This run uses the IHP SG13G2 PDK with a modified .lib file. The gates' delay, capacitance and power values were changed, so the results differ from those of the original IHP SG13G2. The other PDK files (.lef, .gds, wire RC) are unchanged.

==> config.mk <==
export PLATFORM = ihp-sg13g2
export DESIGN_NAME = result_collector_flat
export DESIGN_NICKNAME = d
export VERILOG_FILES = /design/src/rtl/shapool_pkg.sv /design/src/rtl/result_collector_if.sv /design/src/rtl/result_fifo.sv /design/src/rtl/result_collector.sv /design/src/flat_wrapper.sv
export SDC_FILE = /design/constraint.sdc
export NUM_CORES = 1
export LEC_CHECK = 0
export BUFFER_PORTS_ARGS = -buffer_cell sg13g2_buf_2
export CAP_MARGIN = 20
export CORE_ASPECT_RATIO = 1.25
export CORE_MARGIN = 35
export CORE_UTILIZATION = 40
export DETAILED_ROUTE_END_ITERATION = 10
export GPL_TIMING_DRIVEN = 1
export LIB_FILES = /design/modified/sg13g2_stdcell_typ_1p20V_25C.lib
export SYNTH_ARGS = -nofsm -noshare
export SYNTH_HDL_FRONTEND = slang
export SYNTH_SLANG_ARGS = --single-unit
==> constraint.sdc <==
create_clock -name clk_in -period 2.37 [get_ports clk_in]
set_input_delay 0.711 -clock clk_in [delete_from_list [all_inputs] [get_ports clk_in]]
set_output_delay 0.711 -clock clk_in [all_outputs]
set_load 0.03 [all_outputs]
==> src/rtl/shapool_pkg.sv <==
// rtl/shapool_pkg.sv - shared result record width, record builder and LED mode encoding
package shapool_pkg;

  localparam int RESULT_DATA_WIDTH = 32;

  typedef enum logic [1:0] {
    LED_OFF  = 2'd0,
    LED_SLOW = 2'd1,
    LED_FAST = 2'd2,
    LED_ON   = 2'd3
  } led_mode_e;

  // Record layout is {zero pad, pool_id, nonce}; pool_id sits directly above the nonce.
  function automatic logic [RESULT_DATA_WIDTH-1:0] make_record(
    input logic [31:0] pool_id,
    input logic [31:0] nonce,
    input int          nonce_width
  );
    return (pool_id << nonce_width) | nonce;
  endfunction

endpackage

==> src/rtl/result_collector_if.sv <==
// rtl/result_collector_if.sv - pool/host side signal bundle of the result collector
interface result_collector_if #(
  parameter int NUM_POOLS       = 4,
  parameter int NONCE_WIDTH     = 30,
  parameter int FIFO_DEPTH_LOG2 = 2
);
  import shapool_pkg::*;

  logic                             job_start_in;
  logic [NUM_POOLS-1:0]             success_in;
  logic [NUM_POOLS*NONCE_WIDTH-1:0] nonce_in;
  logic                             pop_in;
  logic [RESULT_DATA_WIDTH-1:0]     result_out;
  logic                             result_valid_out;
  logic [FIFO_DEPTH_LOG2:0]         count_out;
  logic                             overflow_out;
  logic                             halt_out;
  logic                             ready_oe_out;
  logic                             status_led_n_out;

  modport master (
    output job_start_in, success_in, nonce_in, pop_in,
    input  result_out, result_valid_out, count_out, overflow_out,
    input  halt_out, ready_oe_out, status_led_n_out
  );

  modport slave (
    input  job_start_in, success_in, nonce_in, pop_in,
    output result_out, result_valid_out, count_out, overflow_out,
    output halt_out, ready_oe_out, status_led_n_out
  );

endinterface

==> src/rtl/result_fifo.sv <==
// rtl/result_fifo.sv - read-first synchronous FIFO with registered count and flush
module result_fifo #(
  parameter int WIDTH      = 32,
  parameter int DEPTH      = 4,
  parameter int DEPTH_LOG2 = 2
) (
  input  logic                  clk_in,
  input  logic                  reset_in,
  input  logic                  flush,
  input  logic                  push,
  input  logic                  pop,
  input  logic [WIDTH-1:0]      din,
  output logic [WIDTH-1:0]      dout,
  output logic [DEPTH_LOG2:0]   count,
  output logic                  full,
  output logic                  empty
);

  logic [WIDTH-1:0]      mem [DEPTH];
  logic [DEPTH_LOG2-1:0] wr_ptr;
  logic [DEPTH_LOG2-1:0] rd_ptr;
  logic                  do_push;
  logic                  do_pop;

  assign empty   = (count == '0);
  assign full    = (count == (DEPTH_LOG2+1)'(DEPTH));
  assign dout    = mem[rd_ptr];
  assign do_pop  = pop & ~empty;
  // A pop frees the slot in the same cycle, so a full FIFO still accepts a push.
  assign do_push = push & (~full | do_pop);

  always_ff @(posedge clk_in) begin
    if (reset_in || flush) begin
      wr_ptr <= '0;
      rd_ptr <= '0;
      count  <= '0;
    end else begin
      if (do_push) begin
        mem[wr_ptr] <= din;
        wr_ptr      <= wr_ptr + 1'b1;
      end
      if (do_pop) begin
        rd_ptr <= rd_ptr + 1'b1;
      end
      case ({do_push, do_pop})
        2'b10:   count <= count + 1'b1;
        2'b01:   count <= count - 1'b1;
        default: count <= count;
      endcase
    end
  end

endmodule

==> src/rtl/result_collector.sv <==
// rtl/result_collector.sv - captures per-pool success nonces, round-robin queues them for readout
module result_collector
  import shapool_pkg::*;
#(
  parameter int NUM_POOLS       = 4,
  parameter int NUM_POOLS_LOG2  = 2,
  parameter int NONCE_WIDTH     = 30,
  parameter int FIFO_DEPTH      = 4,
  parameter int FIFO_DEPTH_LOG2 = 2,
  parameter int LED_DIV_LOG2    = 22
) (
  input  logic               clk_in,
  input  logic               reset_in,
  result_collector_if.slave  bus
);

  logic [NUM_POOLS-1:0]         success_q;
  logic [NUM_POOLS-1:0]         pending;
  logic [NUM_POOLS-1:0]         rise;
  logic [NUM_POOLS-1:0]         grant_vec;
  logic [NONCE_WIDTH-1:0]       hold [NUM_POOLS];
  logic [NUM_POOLS_LOG2-1:0]    rr_ptr;
  logic [NUM_POOLS_LOG2-1:0]    grant_id;
  logic [NUM_POOLS_LOG2-1:0]    cand;
  logic                         grant_valid;
  logic                         fifo_full;
  logic                         fifo_empty;
  logic                         fifo_pop;
  logic                         space;
  logic                         overflow;
  logic                         job_active;
  logic [LED_DIV_LOG2-1:0]      led_cnt;
  logic [RESULT_DATA_WIDTH-1:0] fifo_din;
  logic [RESULT_DATA_WIDTH-1:0] fifo_dout;
  logic [FIFO_DEPTH_LOG2:0]     fifo_count;
  led_mode_e                    led_mode;
  logic                         led_n;

  assign rise     = bus.success_in & ~success_q;
  assign fifo_pop = bus.pop_in & ~fifo_empty & ~bus.job_start_in;
  assign space    = ~fifo_full | fifo_pop;

  // Round-robin search starting just after the last granted pool.
  always_comb begin
    grant_valid = 1'b0;
    grant_id    = '0;
    cand        = '0;
    for (int i = 1; i <= NUM_POOLS; i++) begin
      cand = NUM_POOLS_LOG2'((int'(rr_ptr) + i) % NUM_POOLS);
      if (!grant_valid && pending[cand]) begin
        grant_valid = 1'b1;
        grant_id    = cand;
      end
    end
    if (!space || bus.job_start_in) begin
      grant_valid = 1'b0;
    end
  end

  always_comb begin
    grant_vec = '0;
    for (int k = 0; k < NUM_POOLS; k++) begin
      grant_vec[k] = grant_valid && (grant_id == NUM_POOLS_LOG2'(k));
    end
  end

  assign fifo_din = make_record(32'(grant_id), 32'(hold[grant_id]), NONCE_WIDTH);

  always_ff @(posedge clk_in) begin
    if (reset_in) begin
      success_q  <= '0;
      pending    <= '0;
      rr_ptr     <= '0;
      overflow   <= 1'b0;
      job_active <= 1'b0;
      led_cnt    <= '0;
      for (int k = 0; k < NUM_POOLS; k++) begin
        hold[k] <= '0;
      end
    end else begin
      success_q <= bus.success_in;
      led_cnt   <= led_cnt + 1'b1;
      if (bus.job_start_in) begin
        pending    <= '0;
        rr_ptr     <= '0;
        overflow   <= 1'b0;
        job_active <= 1'b1;
      end else begin
        if (grant_valid) begin
          rr_ptr <= grant_id;
        end
        // A pool being granted this cycle frees its holding register for a new rise.
        for (int k = 0; k < NUM_POOLS; k++) begin
          if (rise[k]) begin
            if (pending[k] && !grant_vec[k]) begin
              overflow <= 1'b1;
            end else begin
              hold[k] <= bus.nonce_in[k*NONCE_WIDTH +: NONCE_WIDTH];
            end
          end
        end
        pending <= (pending & ~grant_vec) | rise;
      end
    end
  end

  result_fifo #(
    .WIDTH      (RESULT_DATA_WIDTH),
    .DEPTH      (FIFO_DEPTH),
    .DEPTH_LOG2 (FIFO_DEPTH_LOG2)
  ) u_fifo (
    .clk_in   (clk_in),
    .reset_in (reset_in),
    .flush    (bus.job_start_in),
    .push     (grant_valid),
    .pop      (fifo_pop),
    .din      (fifo_din),
    .dout     (fifo_dout),
    .count    (fifo_count),
    .full     (fifo_full),
    .empty    (fifo_empty)
  );

  always_comb begin
    led_mode = LED_OFF;
    if (!job_active) begin
      led_mode = LED_OFF;
    end else if (overflow) begin
      led_mode = LED_FAST;
    end else if (!fifo_empty) begin
      led_mode = LED_ON;
    end else begin
      led_mode = LED_SLOW;
    end
  end

  always_comb begin
    led_n = 1'b1;
    case (led_mode)
      LED_FAST: led_n = led_cnt[LED_DIV_LOG2-3];
      LED_SLOW: led_n = led_cnt[LED_DIV_LOG2-1];
      LED_ON:   led_n = 1'b0;
      default:  led_n = 1'b1;
    endcase
  end

  assign bus.result_out       = fifo_empty ? '0 : fifo_dout;
  assign bus.result_valid_out = ~fifo_empty;
  assign bus.count_out        = fifo_count;
  assign bus.overflow_out     = overflow;
  assign bus.halt_out         = fifo_full;
  assign bus.ready_oe_out     = ~fifo_empty;
  assign bus.status_led_n_out = led_n;

endmodule

==> src/flat_wrapper.sv <==
// flat-port wrapper written by rule: the top's interface ports become plain ports
module result_collector_flat import shapool_pkg::*;
#(
  parameter int NUM_POOLS       = 4,
  parameter int NUM_POOLS_LOG2  = 2,
  parameter int NONCE_WIDTH     = 30,
  parameter int FIFO_DEPTH      = 4,
  parameter int FIFO_DEPTH_LOG2 = 2,
  parameter int LED_DIV_LOG2    = 22
)
  (clk_in, reset_in, bus_job_start_in, bus_success_in, bus_nonce_in, bus_pop_in, bus_result_out, bus_result_valid_out, bus_count_out, bus_overflow_out, bus_halt_out, bus_ready_oe_out, bus_status_led_n_out);
  result_collector_if #(.NUM_POOLS(NUM_POOLS), .NONCE_WIDTH(NONCE_WIDTH), .FIFO_DEPTH_LOG2(FIFO_DEPTH_LOG2)) bus_i ();
  input  logic clk_in;
  input  logic reset_in;
  input wire logic [$bits(bus_i.job_start_in)-1:0] bus_job_start_in;
  input wire logic [$bits(bus_i.success_in)-1:0] bus_success_in;
  input wire logic [$bits(bus_i.nonce_in)-1:0] bus_nonce_in;
  input wire logic [$bits(bus_i.pop_in)-1:0] bus_pop_in;
  output wire logic [$bits(bus_i.result_out)-1:0] bus_result_out;
  output wire logic [$bits(bus_i.result_valid_out)-1:0] bus_result_valid_out;
  output wire logic [$bits(bus_i.count_out)-1:0] bus_count_out;
  output wire logic [$bits(bus_i.overflow_out)-1:0] bus_overflow_out;
  output wire logic [$bits(bus_i.halt_out)-1:0] bus_halt_out;
  output wire logic [$bits(bus_i.ready_oe_out)-1:0] bus_ready_oe_out;
  output wire logic [$bits(bus_i.status_led_n_out)-1:0] bus_status_led_n_out;
  assign bus_i.job_start_in = bus_job_start_in;
  assign bus_i.success_in = bus_success_in;
  assign bus_i.nonce_in = bus_nonce_in;
  assign bus_i.pop_in = bus_pop_in;
  assign bus_result_out = bus_i.result_out;
  assign bus_result_valid_out = bus_i.result_valid_out;
  assign bus_count_out = bus_i.count_out;
  assign bus_overflow_out = bus_i.overflow_out;
  assign bus_halt_out = bus_i.halt_out;
  assign bus_ready_oe_out = bus_i.ready_oe_out;
  assign bus_status_led_n_out = bus_i.status_led_n_out;
  result_collector #(.NUM_POOLS(NUM_POOLS), .NUM_POOLS_LOG2(NUM_POOLS_LOG2), .NONCE_WIDTH(NONCE_WIDTH), .FIFO_DEPTH(FIFO_DEPTH), .FIFO_DEPTH_LOG2(FIFO_DEPTH_LOG2), .LED_DIV_LOG2(LED_DIV_LOG2)) u_core (.clk_in(clk_in), .reset_in(reset_in), .bus(bus_i));
endmodule
==> ihp-sg13g2_excerpts/config.mk <==
# Some lines of ihp-sg13g2/config.mk
# A value set with ?= is a default, which the design's own settings replace.
export DONT_USE_CELLS += \
sg13g2_lgcp_1 \
sg13g2_sighold \
sg13g2_slgcp_1 \
sg13g2_dfrbp_2
export MIN_ROUTING_LAYER    ?= Metal2
export MAX_ROUTING_LAYER    ?= Metal5
==> ihp-sg13g2_excerpts/tech.lef <==
# Some lines of ihp-sg13g2/lef/sg13g2_tech.lef
LAYER Metal2
  TYPE ROUTING ;
  DIRECTION VERTICAL ;
  PITCH 0.48 ;
  WIDTH 0.20 ;
END Metal2
LAYER Metal3
  TYPE ROUTING ;
  DIRECTION HORIZONTAL ;
  PITCH 0.42 ;
  WIDTH 0.20 ;
END Metal3
LAYER Metal4
  TYPE ROUTING ;
  DIRECTION VERTICAL ;
  PITCH 0.48 ;
  WIDTH 0.20 ;
END Metal4
LAYER Metal5
  TYPE ROUTING ;
  DIRECTION HORIZONTAL ;
  PITCH 0.42 ;
  WIDTH 0.20 ;
END Metal5
# Some lines of ihp-sg13g2/lef/sg13g2_stdcell.lef
SITE CoreSite
  CLASS CORE ;
  SIZE 0.48 BY 3.78 ;
END CoreSite
==> ihp-sg13g2_excerpts/setRC.tcl <==
# Some lines of ihp-sg13g2/setRC.tcl
# Resistance in kohm and capacitance in pF, per um of wire. Final timing uses extracted values instead.
set_layer_rc -layer Metal2 -resistance 2.53519E-03 -capacitance 1.69121E-04
set_layer_rc -layer Metal3 -resistance 1.54329E-03 -capacitance 1.82832E-04
set_layer_rc -layer Metal4 -resistance 6.31424E-04 -capacitance 1.66454E-04
set_layer_rc -layer Metal5 -resistance 6.84051E-04 -capacitance 8.57431E-05
set_wire_rc -signal -resistance 2.07259E-03 -capacitance 1.73072E-04
set_wire_rc -clock -resistance 2.48603E-03 -capacitance 1.44812E-04
==> ihp-sg13g2_excerpts/modified/cells.lib <==
/* modified .lib (not the original values) */
/* An excerpt, not the whole library; the values are the modified ones that the flow read. Cells:
   for some kinds of gate, the type with the most instances after synthesis of run 1. Some cells of
   the worst setup path after synthesis of run 1 are included. Some of that path's arcs have their
   delay table, with only the index points near the path's slews and loads. Of an arc's conditions,
   only those that set its delay on the path are kept. The other tables are samples, cut to their
   first index points. Other cells, attributes and tables are omitted. */
/* /design/modified/sg13g2_stdcell_typ_1p20V_25C.lib (modified) */
library (sg13g2_stdcell_typ_1p20V_25C) {
  delay_model : table_lookup;
  capacitive_load_unit (1,pf);
  leakage_power_unit : "1pW";
  time_unit : "1ns";
  voltage_unit : "1V";
  nom_voltage : 1.2;
  power_lut_template (POWER_7x7ds1) {
    variable_1 : input_transition_time;
    variable_2 : total_output_net_capacitance;
  }
  lu_table_template (TIMING_DELAY_7x7ds1) {
    variable_1 : input_net_transition;
    variable_2 : total_output_net_capacitance;
  }
  power_lut_template (passive_POWER_7x1ds1) {
    variable_1 : input_transition_time;
  }
  cell (sg13g2_a21oi_1) {
    area : 9.072;
    cell_leakage_power : 157.978;
    pin (Y) {
      direction : "output";
      function : "!((A1*A2)+B1)";
      timing () {
        related_pin : "A1";
        timing_sense : negative_unate;
        timing_type : combinational;
        cell_rise (TIMING_DELAY_7x7ds1) {
          index_1 ("0.0186, 0.0966");
          index_2 ("0.001, 0.0234, 0.039");
          values ( \
            "0.0318989, 0.121518, 0.18274", \
            "0.0494005, 0.14359, 0.205101" \
          );
        }
      }
    }
    pin (A1) {
      direction : "input";
      capacitance : 0.00289336;
    }
    pin (A2) {
      direction : "input";
      capacitance : 0.00292751;
    }
    pin (B1) {
      direction : "input";
      capacitance : 0.00276316;
    }
  }
  cell (sg13g2_and2_1) {
    area : 9.072;
    cell_leakage_power : 173.389;
    pin (X) {
      direction : "output";
      function : "(A*B)";
      timing () {
        related_pin : "B";
        timing_sense : positive_unate;
        timing_type : combinational;
        cell_fall (TIMING_DELAY_7x7ds1) {
          index_1 ("0.0186, 0.0966, 0.174");
          index_2 ("0.0234, 0.039");
          values ( \
            "0.10263, 0.133126", \
            "0.134865, 0.165486", \
            "0.156479, 0.187205" \
          );
        }
      }
    }
    pin (A) {
      direction : "input";
      capacitance : 0.00188149;
    }
    pin (B) {
      direction : "input";
      capacitance : 0.00187673;
    }
  }
  cell (sg13g2_buf_1) {
    area : 7.2576;
    cell_leakage_power : 116.936;
    pin (X) {
      direction : "output";
      function : "A";
      timing () {
        related_pin : "A";
        timing_sense : positive_unate;
        timing_type : combinational;
        cell_rise (TIMING_DELAY_7x7ds1) {
          index_1 ("0.0186, 0.0966, 0.174, 0.3294");
          index_2 ("0.0234, 0.039, 0.0648, 0.108, 0.18");
          values ( \
            "0.100324, 0.138235, 0.200813, 0.305343, 0.47956", \
            "0.129828, 0.167801, 0.23028, 0.334971, 0.509103", \
            "0.148578, 0.186478, 0.249063, 0.353613, 0.528009", \
            "0.176352, 0.214182, 0.276483, 0.380911, 0.555138" \
          );
        }
      }
    }
    pin (A) {
      direction : "input";
      capacitance : 0.00228602;
    }
  }
  cell (sg13g2_dfrbpq_1) {
    area : 48.9888;
    cell_leakage_power : 862.772;
    pin (Q) {
      direction : "output";
      function : "IQ";
      timing () {
        related_pin : "CLK";
        timing_sense : non_unate;
        timing_type : rising_edge;
        cell_rise (TIMING_DELAY_7x7ds1) {
          index_1 ("0.0186, 0.0966");
          index_2 ("0.001, 0.0234");
          values ( \
            "0.10004, 0.141796", \
            "0.124085, 0.166209" \
          );
        }
      }
    }
    pin (CLK) {
      direction : "input";
      capacitance : 0.00207726;
      internal_power () {
        rise_power (passive_POWER_7x1ds1) {
          index_1 ("0.0186, 0.0966, 0.174");
          values ( \
            "0.0079537, 0.00767556, 0.00769457" \
          );
        }
      }
    }
    pin (D) {
      direction : "input";
      capacitance : 0.00106471;
    }
    pin (RESET_B) {
      direction : "input";
      capacitance : 0.00381499;
    }
    ff (IQ,IQN) {
      clear : "RESET_B'";
      clocked_on : "CLK";
      next_state : "D";
    }
  }
  cell (sg13g2_inv_1) {
    area : 5.4432;
    cell_leakage_power : 64.8933;
    pin (Y) {
      direction : "output";
      function : "!(A)";
      timing () {
        related_pin : "A";
        timing_sense : negative_unate;
        timing_type : combinational;
        cell_rise (TIMING_DELAY_7x7ds1) {
          index_1 ("0.0186, 0.0966, 0.174");
          index_2 ("0.001, 0.0234");
          values ( \
            "0.0148066, 0.0611258", \
            "0.02868, 0.0917129", \
            "0.0356107, 0.115942" \
          );
        }
      }
    }
    pin (A) {
      direction : "input";
      capacitance : 0.00298215;
    }
  }
  cell (sg13g2_mux2_1) {
    area : 18.144;
    cell_leakage_power : 455.727;
    pin (X) {
      direction : "output";
      function : "(!S*A0)+(S*A1)";
      internal_power () {
        related_pin : "S";
        rise_power (POWER_7x7ds1) {
          index_1 ("0.0186, 0.0966, 0.174");
          index_2 ("0.001, 0.0234, 0.039");
          values ( \
            "0.00726142, 0.0075659, 0.0075879", \
            "0.00718834, 0.00747738, 0.0075241", \
            "0.00716338, 0.00739578, 0.00744506" \
          );
        }
      }
    }
    pin (A0) {
      direction : "input";
      capacitance : 0.00308641;
    }
    pin (A1) {
      direction : "input";
      capacitance : 0.00320192;
    }
    pin (S) {
      direction : "input";
      capacitance : 0.00560584;
    }
  }
  cell (sg13g2_mux4_1) {
    area : 38.1024;
    pin (X) {
      direction : "output";
      function : "(A0*(!S0*!S1))+(A1*(S0*!S1))+(A2*(!S0*S1))+(A3*(S0*S1))";
      timing () {
        related_pin : "S0";
        timing_sense : negative_unate;
        timing_type : combinational;
        when : "(A2 * !A3 * S1)";
        cell_fall (TIMING_DELAY_7x7ds1) {
          index_1 ("0.3294, 0.6408");
          index_2 ("0.001, 0.0234, 0.039");
          values ( \
            "0.246384, 0.313219, 0.346198", \
            "0.292466, 0.359524, 0.392393" \
          );
        }
      }
    }
    pin (A0) {
      direction : "input";
      capacitance : 0.00308846;
    }
    pin (A1) {
      direction : "input";
      capacitance : 0.00306331;
    }
    pin (A2) {
      direction : "input";
      capacitance : 0.00308697;
    }
    pin (A3) {
      direction : "input";
      capacitance : 0.00315552;
    }
    pin (S0) {
      direction : "input";
      capacitance : 0.00915615;
    }
    pin (S1) {
      direction : "input";
      capacitance : 0.00557004;
    }
  }
  cell (sg13g2_nand2_1) {
    area : 7.2576;
    cell_leakage_power : 125.118;
    pin (Y) {
      direction : "output";
      function : "!(A*B)";
      timing () {
        related_pin : "A";
        timing_sense : negative_unate;
        timing_type : combinational;
        cell_rise (TIMING_DELAY_7x7ds1) {
          index_1 ("0.0186, 0.0966, 0.174");
          index_2 ("0.001, 0.0234, 0.039");
          values ( \
            "0.013858, 0.0529848, 0.0793586", \
            "0.0266604, 0.0790029, 0.106318", \
            "0.0330494, 0.0996179, 0.130195" \
          );
        }
      }
    }
    pin (A) {
      direction : "input";
      capacitance : 0.00317452;
    }
    pin (B) {
      direction : "input";
      capacitance : 0.00327593;
    }
  }
  cell (sg13g2_nor2b_1) {
    area : 9.072;
    cell_leakage_power : 136.771;
    pin (Y) {
      direction : "output";
      function : "!(A+!B_N)";
      timing () {
        related_pin : "A";
        timing_sense : negative_unate;
        timing_type : combinational;
        cell_rise (TIMING_DELAY_7x7ds1) {
          index_1 ("0.0186, 0.0966");
          index_2 ("0.001, 0.0234");
          values ( \
            "0.0229593, 0.109257", \
            "0.0378652, 0.132184" \
          );
        }
      }
      internal_power () {
        related_pin : "B_N";
        rise_power (POWER_7x7ds1) {
          index_1 ("0.0186, 0.0966");
          index_2 ("0.001, 0.0234");
          values ( \
            "0.00296877, 0.00308258", \
            "0.00290098, 0.00304665" \
          );
        }
      }
    }
    pin (A) {
      direction : "input";
      capacitance : 0.00239725;
    }
    pin (B_N) {
      direction : "input";
      capacitance : 0.00185806;
    }
  }
  cell (sg13g2_o21ai_1) {
    area : 9.072;
    cell_leakage_power : 216.554;
    pin (Y) {
      direction : "output";
      function : "!((A1+A2)*B1)";
      timing () {
        related_pin : "A1";
        timing_sense : negative_unate;
        timing_type : combinational;
        cell_rise (TIMING_DELAY_7x7ds1) {
          index_1 ("0.0186, 0.0966");
          index_2 ("0.001, 0.0234");
          values ( \
            "0.0634994, 0.212446", \
            "0.0905809, 0.24323" \
          );
        }
      }
    }
    pin (A1) {
      direction : "input";
      capacitance : 0.00316926;
    }
    pin (A2) {
      direction : "input";
      capacitance : 0.00314016;
    }
    pin (B1) {
      direction : "input";
      capacitance : 0.00301705;
    }
  }
  cell (sg13g2_or3_1) {
    area : 12.7008;
    cell_leakage_power : 170.692;
    pin (X) {
      direction : "output";
      function : "(A+B+C)";
      timing () {
        related_pin : "A";
        timing_sense : positive_unate;
        timing_type : combinational;
        cell_rise (TIMING_DELAY_7x7ds1) {
          index_1 ("0.0186, 0.0966");
          index_2 ("0.001, 0.0234");
          values ( \
            "0.0361516, 0.0740303", \
            "0.0590475, 0.0971471" \
          );
        }
      }
    }
    pin (A) {
      direction : "input";
      capacitance : 0.00241263;
    }
    pin (B) {
      direction : "input";
      capacitance : 0.0023507;
    }
    pin (C) {
      direction : "input";
      capacitance : 0.00223486;
    }
  }
  cell (sg13g2_tiehi) {
    area : 7.2576;
    cell_leakage_power : 103.938;
    pin (L_HI) {
      direction : "output";
      function : "1";
    }
  }
  cell (sg13g2_xor2_1) {
    area : 14.5152;
    cell_leakage_power : 162.639;
    pin (X) {
      direction : "output";
      function : "(A^B)";
      timing () {
        related_pin : "A";
        timing_sense : non_unate;
        timing_type : combinational;
        cell_rise (TIMING_DELAY_7x7ds1) {
          index_1 ("0.0186, 0.0966");
          index_2 ("0.001, 0.0234, 0.039");
          values ( \
            "0.0446319, 0.144907, 0.213585", \
            "0.0663781, 0.170063, 0.238965" \
          );
        }
      }
    }
    pin (A) {
      direction : "input";
      capacitance : 0.00430895;
    }
    pin (B) {
      direction : "input";
      capacitance : 0.00385171;
    }
  }
}
The following results are with the modified .lib, not the original.
# Word level (Yosys, flattened, before mapping)
# Memories as Yosys holds them, arrays and structs flattened. A register that Yosys moved wholly into a read port is not among the register bits.
# Cells that the tools add are included.
word_totals:
  register_bits: 41
  in_bits: 128
  ram_bits: 248
  out_inout_bits: 40
  memories: 2
memory_table:
  columns: ["name", "depth", "word_bits", "read_ports", "rd_ports_with_merged_regs", "wr", "line_no", "rtl"]
  rows:
  - ["u_core.u_fifo.mem", 4, 32, 1, 1, 1, "result_fifo.sv:19", "logic [WIDTH-1:0] mem [DEPTH];"]
  - ["u_core.hold", 4, 30, 1, 0, 4, "result_collector.sv:21", "logic [NONCE_WIDTH-1:0] hold [NUM_POOLS];"]
classes:
  n_mux: 62
  n_reduce_logical: 25
  bitwise: 19
  magnitude_cmp: 4
  eq_ne: 9
  add_sub_neg: 9
op_table:
  columns: ["cell", "count"]
  rows:
  - ["$mux W30", 4]
  - ["$mux W1", 42]
  - ["$mux W32", 1]
  - ["$or A32 B30 Y32", 1]
  - ["$add A22 B1 Y22 const B", 1]
  - ["$mux W2", 9]
  - ["$lt A2 B3 Y1 const B", 4]
  - ["$logic_and A1 B1 Y1", 11]
  - ["$eq A2 B2 Y1 const B", 5]
  - ["$add A2 B1 Y2 const B", 4]
  - ["$and A4 B4 Y4", 2]
  - ["$bmux W1 S2", 4]
  - ["$logic_not A1 Y1", 8]
  - ["$not A4 Y4", 2]
  - ["$eq A2 B1 Y1 const B", 3]
  - ["$or A1 B1 Y1", 6]
  - ["$pmux W3 S2", 1]
  - ["$add A2 B2 Y2 const B", 2]
  - ["$and A1 B1 Y1", 4]
  - ["$or A4 B4 Y4", 1]
  - ["$add A3 B1 Y3 const B", 1]
  - ["$eq A3 B3 Y1 const B", 1]
  - ["$logic_not A3 Y1", 1]
  - ["$not A1 Y1", 3]
  - ["6 further kinds", 7]

# Longest topological paths before layout
# Gate-level depths: netlist of run 1.
logic_depth:
  ltp_word: 25
  depth_mapped: 10
  mapped_depth_nobuf: 6

# By module
# A second synthesis of run 1 with hierarchy kept.
hier_totals:
  cells_unflattened: 1029
  hier_area_um2: 25804.4
by_module_without_submodules:
  columns: ["module", "seq_area_each_um2", "n_inst", "cells_per_inst", "area_per_inst_um2"]
  rows:
  - ["result_collector", 7544.3, 1, 653, 14393.6]
  - ["result_fifo", 6711.5, 1, 376, 11410.8]

# Worst setup path before layout of run 1
# No wires, ideal clock.
synth_timing:
  path_type: "reg2out"
  start: "reg with a tool-made name"
  end: "out bus_result_out[10]"
  path_slack_ps: 728
  t_required_ps: 1659
  path_stages_with_launch: 5
  t_arrival_ps: 931
  n_path_buf: 2
  cell_sequence: "dfrbpq_1 > buf_1 > buf_1 > mux4_1 > and2_1"
synth_rtl:
  columns: ["item", "line_no", "rtl"]
  rows:
  - ["end, declared", "flat_wrapper.sv:19", "output wire logic [$bits(bus_i.result_out)-1:0] bus_result_out;"]

# Use of the excerpt's cells after synthesis of run 1
synth_cells_by_type:
  columns: ["lib_cell", "count", "area_um2"]
  rows:
  - ["dfrbpq_1", 291, 14255.7]
  - ["mux2_1", 251, 4554.1]
  - ["nor2b_1", 130, 1179.4]
  - ["mux4_1", 62, 2362.3]
  - ["buf_1", 44, 319.3]
  - ["and2_1", 38, 344.7]
  - ["xor2_1", 20, 290.3]
  - ["nand2_1", 20, 145.2]
  - ["a21oi_1", 12, 108.9]
  - ["o21ai_1", 11, 99.8]
  - ["inv_1", 8, 43.5]
  - ["or3_1", 2, 25.4]
  - ["tiehi", 1, 7.3]
  - ["types not in the excerpt (21)", 139, 1618.3]
  - ["all cells", 1029, 25354.3]

# Slew, load and delay along the worst setup path after synthesis of run 1
# No wires, ideal clock.
synth_launch:
  path_type: "reg2out"
  launch_clk_at_ns: 0.0000
synth_arcs:
  columns: ["lib_cell", "arc", "edge_in_out", "input_transition_ns", "fanout", "load_cap_pF", "cell_delay_ns"]
  rows:
  - ["dfrbpq_1", "CLK -> Q", "rise -> rise", 0.0000, 1, 0.0023, 0.0968]
  - ["buf_1", "A -> X", "rise -> rise", 0.0142, 5, 0.0291, 0.1126]
  - ["buf_1", "A -> X", "rise -> rise", 0.1103, 10, 0.1091, 0.3410]
  - ["mux4_1", "S0 -> X", "rise -> fall", 0.3912, 1, 0.0018, 0.2580]
  - ["and2_1", "B -> X", "fall -> fall", 0.0354, 1, 0.0300, 0.1225]
synth_capture:
  t_arrival_ns: 0.9309
  t_required_ns: 1.6590
  path_slack_ns: 0.7281

The following results are with the modified .lib, not the original.
==> qor.yml, run 1 <==
ir_drop_mv: 4.00
detail-route-antenna-nets: 0
startpoint_type: "flip-flop"
synth_common_cells: "dfrbpq_1 (291), mux2_1 (251), nor2b_1 (130)"
portBuffers: 167
cts_sinks: 291
drv_slew: 0
ys_types: 34
grt_pass1_vias: 9542
p_sw_frac: 0.167
clock_latency_ns: 0.27
num_antenna_cells: 0
cp.required_ns: 1.66
use_metal3: 0.120
grt_max_degree: 9
place.gp.congestion: 0.548
use_metal4: 0
initial_core_util: 0.408
rows: 73
synthMuxAreaShare: 0.273
cp-end-kind: "primary output"
hold_path_depth: 2
grt_use_metal2: 0.130
clock_skew_ns: 0.0116
dp_slack_ns: 0.284
status: "completed"
yosysTopAreaCell: "dfrbpq_1"
grt-ovfl-total: 0
syn_to_final_growth_pct: 21.2
synth_comb_area_leader: "multiplexers"
layout_setup_ws_ns: 0.356
via_per_inst: 5.41
leakage_nw: 3740
seqPwrFrac: 0.498
setup_viol_count_final: 0
dr.pass1.iters: 4
ff2ff_path_depth: 8
worst-setup-path-type: "reg -> out"
drcViolationCount: 0
hold_violations: 0
cts.path.max_buffers: 3
cp.arrival_ns: 1.30
io_pins: 168
cts_inserted_buffers: 46
drv_fanout: 0
min_period_ns: 2.01
setup_tns_ns: 0
worst_pin_slew_ns: 0.413
slew_headroom: 0.835
pwr-share-clk: 0.436
antenna_found_initial: 0
syn_inst: 1029
internal_power_mw: 8.52
synth_seq_cells: 291
taps: 0
cts_tree: "built"
vias: 8361
core_um2: 62100
postRouteWirelength_mm: 49.3
grt_pass1_wl_mm: 72.7
grt_busiest_layer: "Metal2"
clk_pin_slew_worst_paths_ns: 0.02
synth_top_cell_area_share: 0.562
drive_gt1_frac: 0.151
synth_compound_area_frac: 0.0115
synthSimpleGateAreaFrac: 0.0963
die_h_um: 351
cts_setup_buffers: 0
cap_violations: 0
cts_root_buf: "buf_8"
power_density_nw_per_um2: 333
dp_hpwl_mm: 39.9
htree_levels: 3
comb_power_share: 0.066
wire_per_inst_um: 31.9
p_sw_mw: 1.70
mappedNetlistArea_um2: 25400
rsz0062_at_grt: "false"
track_usage: 0.0624
synth_ff_type: "dfrbpq_1"
synth_most_common_cell: "dfrbpq_1"
finalNetCount: 1671
min_period_over_period: 0.850
avgSynthCellArea_um2: 24.6
max_freq_mhz: 496
synth_area_leaders: "dfrbpq_1 (56%), mux2_1 (18%), mux4_1 (9.3%), nor2b_1 (4.7%), and2_1 (1.4%)"
drt_iter0_markers: 281
min_path_type: "reg -> reg"
seq_area_frac_synth: 0.562
cts_resized: 0
hold_buffers: 0
yosysWarnings: 1
dieArea_um2: 104000
synth_xor_area_frac: 0.0149
die_w_um: 295
path_max_fanout: 8
worst max-delay path, cell delays in order (launching register included):
cell,delay [ns]
dfrbpq_1,0.23
buf_2,0.19
buf_2,0.21
mux4_1,0.24
and2_1,0.07
buf_2,0.10
final cells by class:
cell class	instances	area, um^2
fill	3418	31400
inverter	8	43.5
sequential	291	14300
tie	291	2110
clock buffer	49	2030
clock inverter	1	10.9
timing repair buffer	262	2240
multi-input combinational	643	10000
registers in the layout (all words and copies together), names as in the netlist, named ones only:
name                     flops
u_core.hold                120
u_core.job_active            1
u_core.success_q             4
u_core.u_fifo.count          3
u_core.led_cnt              22
u_core.pending               4
u_core.u_fifo.rd_ptr         2
u_core.rr_ptr                2
u_core.u_fifo.mem          128
u_core.u_fifo.wr_ptr         2
u_core.bus.overflow_out      1
cell usage in the layout (no fill, tap or decap), types with 12 or more instances in the layout:
master and instances:
mux2_1 251, a21oi_1 12, nor2b_1 130, buf_2 176, buf_1 83, xor2_1 20
and2_1 38, nor2_1 45, tiehi 291, nand2_1 20, dfrbpq_1 291, mux4_1 62
buf_16 40
path summary, 6_finish.rpt:
| check | slack, ns | start | endpoint |
|---|---|---|---|
| worst min register to register | 0.18 | u_core.job_active | u_core.job_active |
| worst max register to register | 0.74 | u_core.rr_ptr[1] | u_core.hold[0][15] |
| worst min-delay path | 0.18 | u_core.job_active | u_core.job_active |
| worst max-delay path | 0.36 | flip-flop | bus_result_out[30] |
metrics by stage:
stage / hold WS (ns) / util / cell area [um^2] / std cells / power (mW)
finish: 0.182 / 0.494 / 30700 / 1545 / 10.2
global route: 0.193 / 0.494 / 30700 / 1545 / 10.5
CTS: 0.182 / 0.494 / 30700 / 1545 / 10.3
detailed placement: 0.178 / 0.462 / 28700 / 1495 / 5.80
global placement: 0.179 / 0.462 / 28700 / 1495 / 5.79
floorplan: 0.169 / - / 27500 / 1319 / 5.59
power by group through the flow:
stage | clock network, mW | registers, mW | logic (mW)
floorplan | 0 | 5.09 | 0.504
global placement | 0 | 5.12 | 0.673
detailed placement | 0 | 5.12 | 0.682
CTS | 4.50 | 5.09 | 0.684
global route | 4.67 | 5.11 | 0.750
finish | 4.46 | 5.09 | 0.679
cell families (layout without fill, tap and decap cells):
kind of cell	Yosys count	after routing
AND/OR/NAND/NOR	274	274
flip-flops	291	291
multiplexers	313	313
other	1	291
XOR/XNOR	26	26
AO/OA/AOI/OAI	30	30
buffers and inverters	94	320
metal layers:
layer   up-vias  wire length [um]
Metal5        -                 0
Metal1     4632                 -
Metal4        0               269
Metal3       37             25900
Metal2     3692             23100
(Power assumes the default switching activity.)
==> run 2: changes to the inputs <==
Clock period 2.37 ns to 1.8 ns, I/O delays scaled along.
The following results are with the modified .lib, not the original.
==> run 2 against run 1 <==
- total power increased by 32%
- final cell count increased by 0.97%
- combinational power increased by 35%
- die area unchanged
- clock skew about the same
- setup slack got worse by 0.22 ns
- sequential share of layout area decreased by 0.33 points
- clock power increased by 31%
- cell area increased by 0.71%
- utilization increased by 0.35 points
==> qor.yml, run 2 (synthesis gave the netlist of run 1 again) <==
status: "completed"
path_max_fanout: 8
final_cells: 1560
num_antenna_cells: 0
layout_setup_ws_ns: 0.132
grt_pass1_wl_mm: 72.6
rsz0062_at_grt: "false"
pwr-share-clk: 0.435
max_freq_mhz: 600
comb_power_share: 0.068
grt_max_degree: 9
taps: 0
die_h_um: 351
layout_common_cells: "dfrbpq_1 (291), tiehi (291), mux2_1 (251), buf_2 (186), nor2b_1 (130)"
drt_iter0_markers: 252
portBuffers: 167
antenna_found_initial: 0
crit_family: "buffers and inverters"
cts_inserted_buffers: 46
reg_top3: "u_core.u_fifo.mem: 128 flops, u_core.hold: 120 flops, u_core.led_cnt: 22 flops"
p_sw_frac: 0.167
htree_levels: 3
cts.path.max_buffers: 3
vias: 8290
dp_hpwl_mm: 40.3
seq_area_um2: 14300
grt_pass1_vias: 9572
ir_drop_mv: 4.98
power_mw: 13.5
power_density_nw_per_um2: 436
cts_tree: "built"
leakage_nw: 3730
dr.pass1.iters: 4
drive_gt1_frac: 0.162
min_path_type: "reg -> reg"
detail-route-antenna-nets: 0
worst_pin_slew_ns: 0.400
core_um2: 62100
die_w_um: 295
regMostFlops: "u_core.u_fifo.mem"
worst-setup-path-type: "reg -> out"
io_pins: 168
dp_slack_ns: 0.0877
dieArea_um2: 104000
largest_reg_flops: 128
initial_core_util: 0.408
drv_slew: 0
via_per_inst: 5.31
cts_setup_buffers: 0
finalNetCount: 1686
worst-path-buf-inv: 2
min_period_ns: 1.67
postRouteWirelength_mm: 49.4
grt-ovfl-total: 0
min_period_over_period: 0.927
cp.arrival_ns: 1.13
drcViolationCount: 0
p_sw_mw: 2.25
cts_sinks: 291
cap_violations: 0
place.gp.congestion: 0.549
rows: 73
cp.required_ns: 1.26
cp_slowest_cell: "dfrbpq_1"
hold_violations: 0
seqPwrFrac: 0.497
crit_chain: "buf_4 -> mux4_1 -> and2_1 -> buf_2"
slowest_delay_ns: 0.26
cp-end-kind: "primary output"
nFillCells: 3400
internal_power_mw: 11.2
cts_root_buf: "buf_8"
wire_per_inst_um: 31.6
clock_latency_ns: 0.26
multi_input_area_um2: 10000
setup_viol_count_final: 0
slew_headroom: 0.840
dp.cells: 1510
drv_fanout: 0
clock_skew_ns: 0.0115
track_usage: 0.0624
startpoint_type: "flip-flop"
setup_tns_ns: 0
syn_to_final_growth_pct: 22.0
clk_pin_slew_worst_paths_ns: 0.02
## run 2: cell types whose count changed in the layout (fill, tap and decap cells not counted), sizes merged
cell  change
buf      +15
## run 2: routing by layer
| layer | global-route usage | vias up | routed length (um) |
|---|---|---|---|
| Metal5 | 0 | - | 12 |
| Metal4 | 0 | 4 | 220 |
| Metal3 | 0.120 | 40 | 26200 |
| Metal2 | 0.130 | 3574 | 22900 |
| Metal1 | - | 4672 | - |
## run 2: what timing repair did
| action | in CTS | in global routing |
|---|---|---|
| resized for setup | 0 | 3 |
| hold buffers | 0 | 0 |
| setup endpoints to repair | 0 | 14 |
| endpoints found under the hold margin | 0 | 0 |
## run 2: metrics by stage
stage                     hold WS, ns   util  instance area [um^2]
after floorplan                 0.169      -                 27500
after global routing            0.193  0.498                 30900
after detailed placement        0.182  0.465                 28900
after global placement          0.179  0.465                 28900
after CTS                       0.186  0.498                 30900
final                           0.184  0.498                 30900
## run 2: final timing paths
path,slack [ns],startpoint,cells after the start,endpoint
worst max-delay path,0.13,flip-flop,4,bus_result_out[9]
worst min-delay path,0.18,u_core.job_active,2,u_core.job_active
worst max register to register,0.43,u_core.pending[1],6,u_core.u_fifo.mem[0][5]
worst min register to register,0.18,u_core.job_active,2,u_core.job_active
## run 2: final cells by class
type | instances | area share
Timing Repair Buffer | 277 | 0.0795
Clock inverter | 1 | 0.000352
Tie cell | 291 | 0.0683
Inverter | 8 | 0.00141
Clock buffer | 49 | 0.0655
Sequential cell | 291 | 0.461
Multi-Input combinational cell | 643 | 0.324
## run 2: tightest hold or removal path: cells and delay by family (launching register included)
family / cells / cell delay, ns
flops: 1 / 0.11
simple gates: 2 / 0.06
## run 2: power groups by stage
| stage | registers, mW | clock network (mW) | logic [mW] |
|---|---|---|---|
| 6_report | 6.70 | 5.86 | 0.915 |
| 2_1_floorplan | 6.70 | 0 | 0.664 |
| 4_1_cts | 6.70 | 5.92 | 0.918 |
| 3_5_place_dp | 6.74 | 0 | 0.914 |
| 5_1_grt | 6.72 | 6.16 | 1.00 |
| 3_3_place_gp | 6.74 | 0 | 0.904 |
==> run 3: changes to the inputs <==
==> constraint.sdc (replaced) <==
create_clock -name clk_in -period 1.8 [get_ports clk_in]
set_input_delay 0.54 -clock clk_in [delete_from_list [all_inputs] [get_ports clk_in]]
set_output_delay 0.54 -clock clk_in [all_outputs]
set_load 0.005 [all_outputs]
The following results are with the modified .lib, not the original.
==> run 3 against run 2 <==
- via count grew 0.90%
- utilization barely moved
- total power is essentially flat
- setup slack lost 0.0033 ns
- critical path depth did not move
- critical path type unchanged
==> qor.yml, run 3 (synthesis gave the netlist of run 1 again) <==
via_per_inst: 5.37
antenna_found_initial: 0
nFillCells: 3387
vias: 8365
drcViolationCount: 0
grt_max_degree: 9
use_metal4: 0
cts_inserted_buffers: 46
htree_levels: 3
largest_reg_flops: 128
drive_gt1_frac: 0.164
holdWs_ns: 0.184
ff2ff_path_depth: 7
use_metal3: 0.119
reg2reg_slack_ns: 0.44
regMostFlops: "u_core.u_fifo.mem"
min_period_over_period: 0.928
drt_iter0_markers: 254
rows: 73
taps: 0
grt_use_metal2: 0.129
cts_sinks: 291
hold_path_depth: 2
drv_fanout: 0
hold_violations: 0
drv_slew: 0
status: "completed"
cp.arrival_ns: 1.13
die_h_um: 351
hold_buffers: 0
syn_to_final_growth_pct: 22.0
dpl_cell_area_um2: 28900
startpoint_type: "flip-flop"
setup_viol_count_final: 0
dr.pass1.iters: 4
die_w_um: 295
finalNetCount: 1683
critPathCapture: "bus_result_out[9]"
leakage_nw: 3730
grt_busiest_layer: "Metal2"
layout_common_cells: "dfrbpq_1 (291), tiehi (291), mux2_1 (251), buf_2 (188), nor2b_1 (130)"
clock_latency_ns: 0.26
grt_pass1_vias: 9502
detail-route-antenna-nets: 0
num_antenna_cells: 0
cts.path.max_buffers: 3
final_area_um2: 30900
clk_pin_slew_worst_paths_ns: 0.02
min_period_ns: 1.67
min_path_type: "reg -> reg"
max_freq_mhz: 598
setup_tns_ns: 0
portBuffers: 167
dieArea_um2: 104000
slew_headroom: 0.837
io_pins: 168
cts_root_buf: "buf_8"
grt_pass1_wl_mm: 71.9
worst_pin_slew_ns: 0.410
initial_core_util: 0.408
track_usage: 0.0620
worst-setup-path-type: "reg -> out"
reg_top3: "u_core.u_fifo.mem: 128 flops, u_core.hold: 120 flops, u_core.led_cnt: 22 flops"
ir_drop_mv: 5.35
cap_violations: 0
cts_setup_buffers: 0
dp_hpwl_mm: 39.8
cp.required_ns: 1.26
r2r-start: "u_core.rr_ptr[1]"
rsz0062_at_grt: "false"
timing.rr.end: "u_core.hold[0][22]"
cts_resized: 0
grt-ovfl-total: 0
path_max_fanout: 8
postRouteWirelength_mm: 49.3
place.gp.congestion: 0.548
power_density_nw_per_um2: 435
core_um2: 62100
cts_tree: "built"
clock_skew_ns: 0.00728
cp-end-kind: "primary output"
wire_per_inst_um: 31.7
run 3: worst min path at each step:
| stage | startpoint | to | slack, ns |
|---|---|---|---|
| finish | u_core.job_active | u_core.job_active | 0.18 |
| global route | u_core.job_active | u_core.job_active | 0.20 |
| CTS | u_core.job_active | u_core.job_active | 0.18 |
| detailed placement | u_core.job_active | u_core.job_active | 0.18 |
| global placement | u_core.job_active | u_core.job_active | 0.18 |
| floorplan | u_core.led_cnt[0] | u_core.led_cnt[0] | 0.17 |
run 3: final cells by class:
type,instances,area [um^2],share of cell area
clock buffer,49,2030,0.0655
clock inverter,1,10.9,0.000352
inverter,8,43.5,0.00141
multi-input combinational,643,10000,0.324
sequential,291,14300,0.461
tie,291,2110,0.0682
timing repair buffer,274,2470,0.0798
run 3: through the flow:
stage          power (mW)  cells  worst slack, ns   util
2_1_floorplan        7.35   1319            0.383      -
3_3_place_gp         7.63   1507            0.105  0.465
3_5_place_dp         7.65   1507           0.0874  0.465
4_1_cts              13.5   1557           0.0776  0.498
5_1_grt              13.8   1557           0.0276  0.498
6_report             13.5   1557            0.129  0.498
run 3: critical path, stage by stage, from the launching register on:
cell      delay (ns)
dfrbpq_1        0.23
buf_2           0.24
mux4_1          0.24
and2_1          0.08
buf_2           0.07
run 3: routing by layer:
layer / wire (um) / part of all wire / vias up
Metal1: - / - / 4664
Metal2: 22900 / 0.46 / 3671
Metal3: 26200 / 0.53 / 30
Metal4: 265 / 0.0054 / 0
Metal5: 0 / 0 / -
run 3: report_power, final:
part	total [mW]	internal (mW)	switching, mW
Clock	5.88	4.13	1.74
Sequential	6.70	6.59	0.106
Combinational	0.901	0.501	0.399
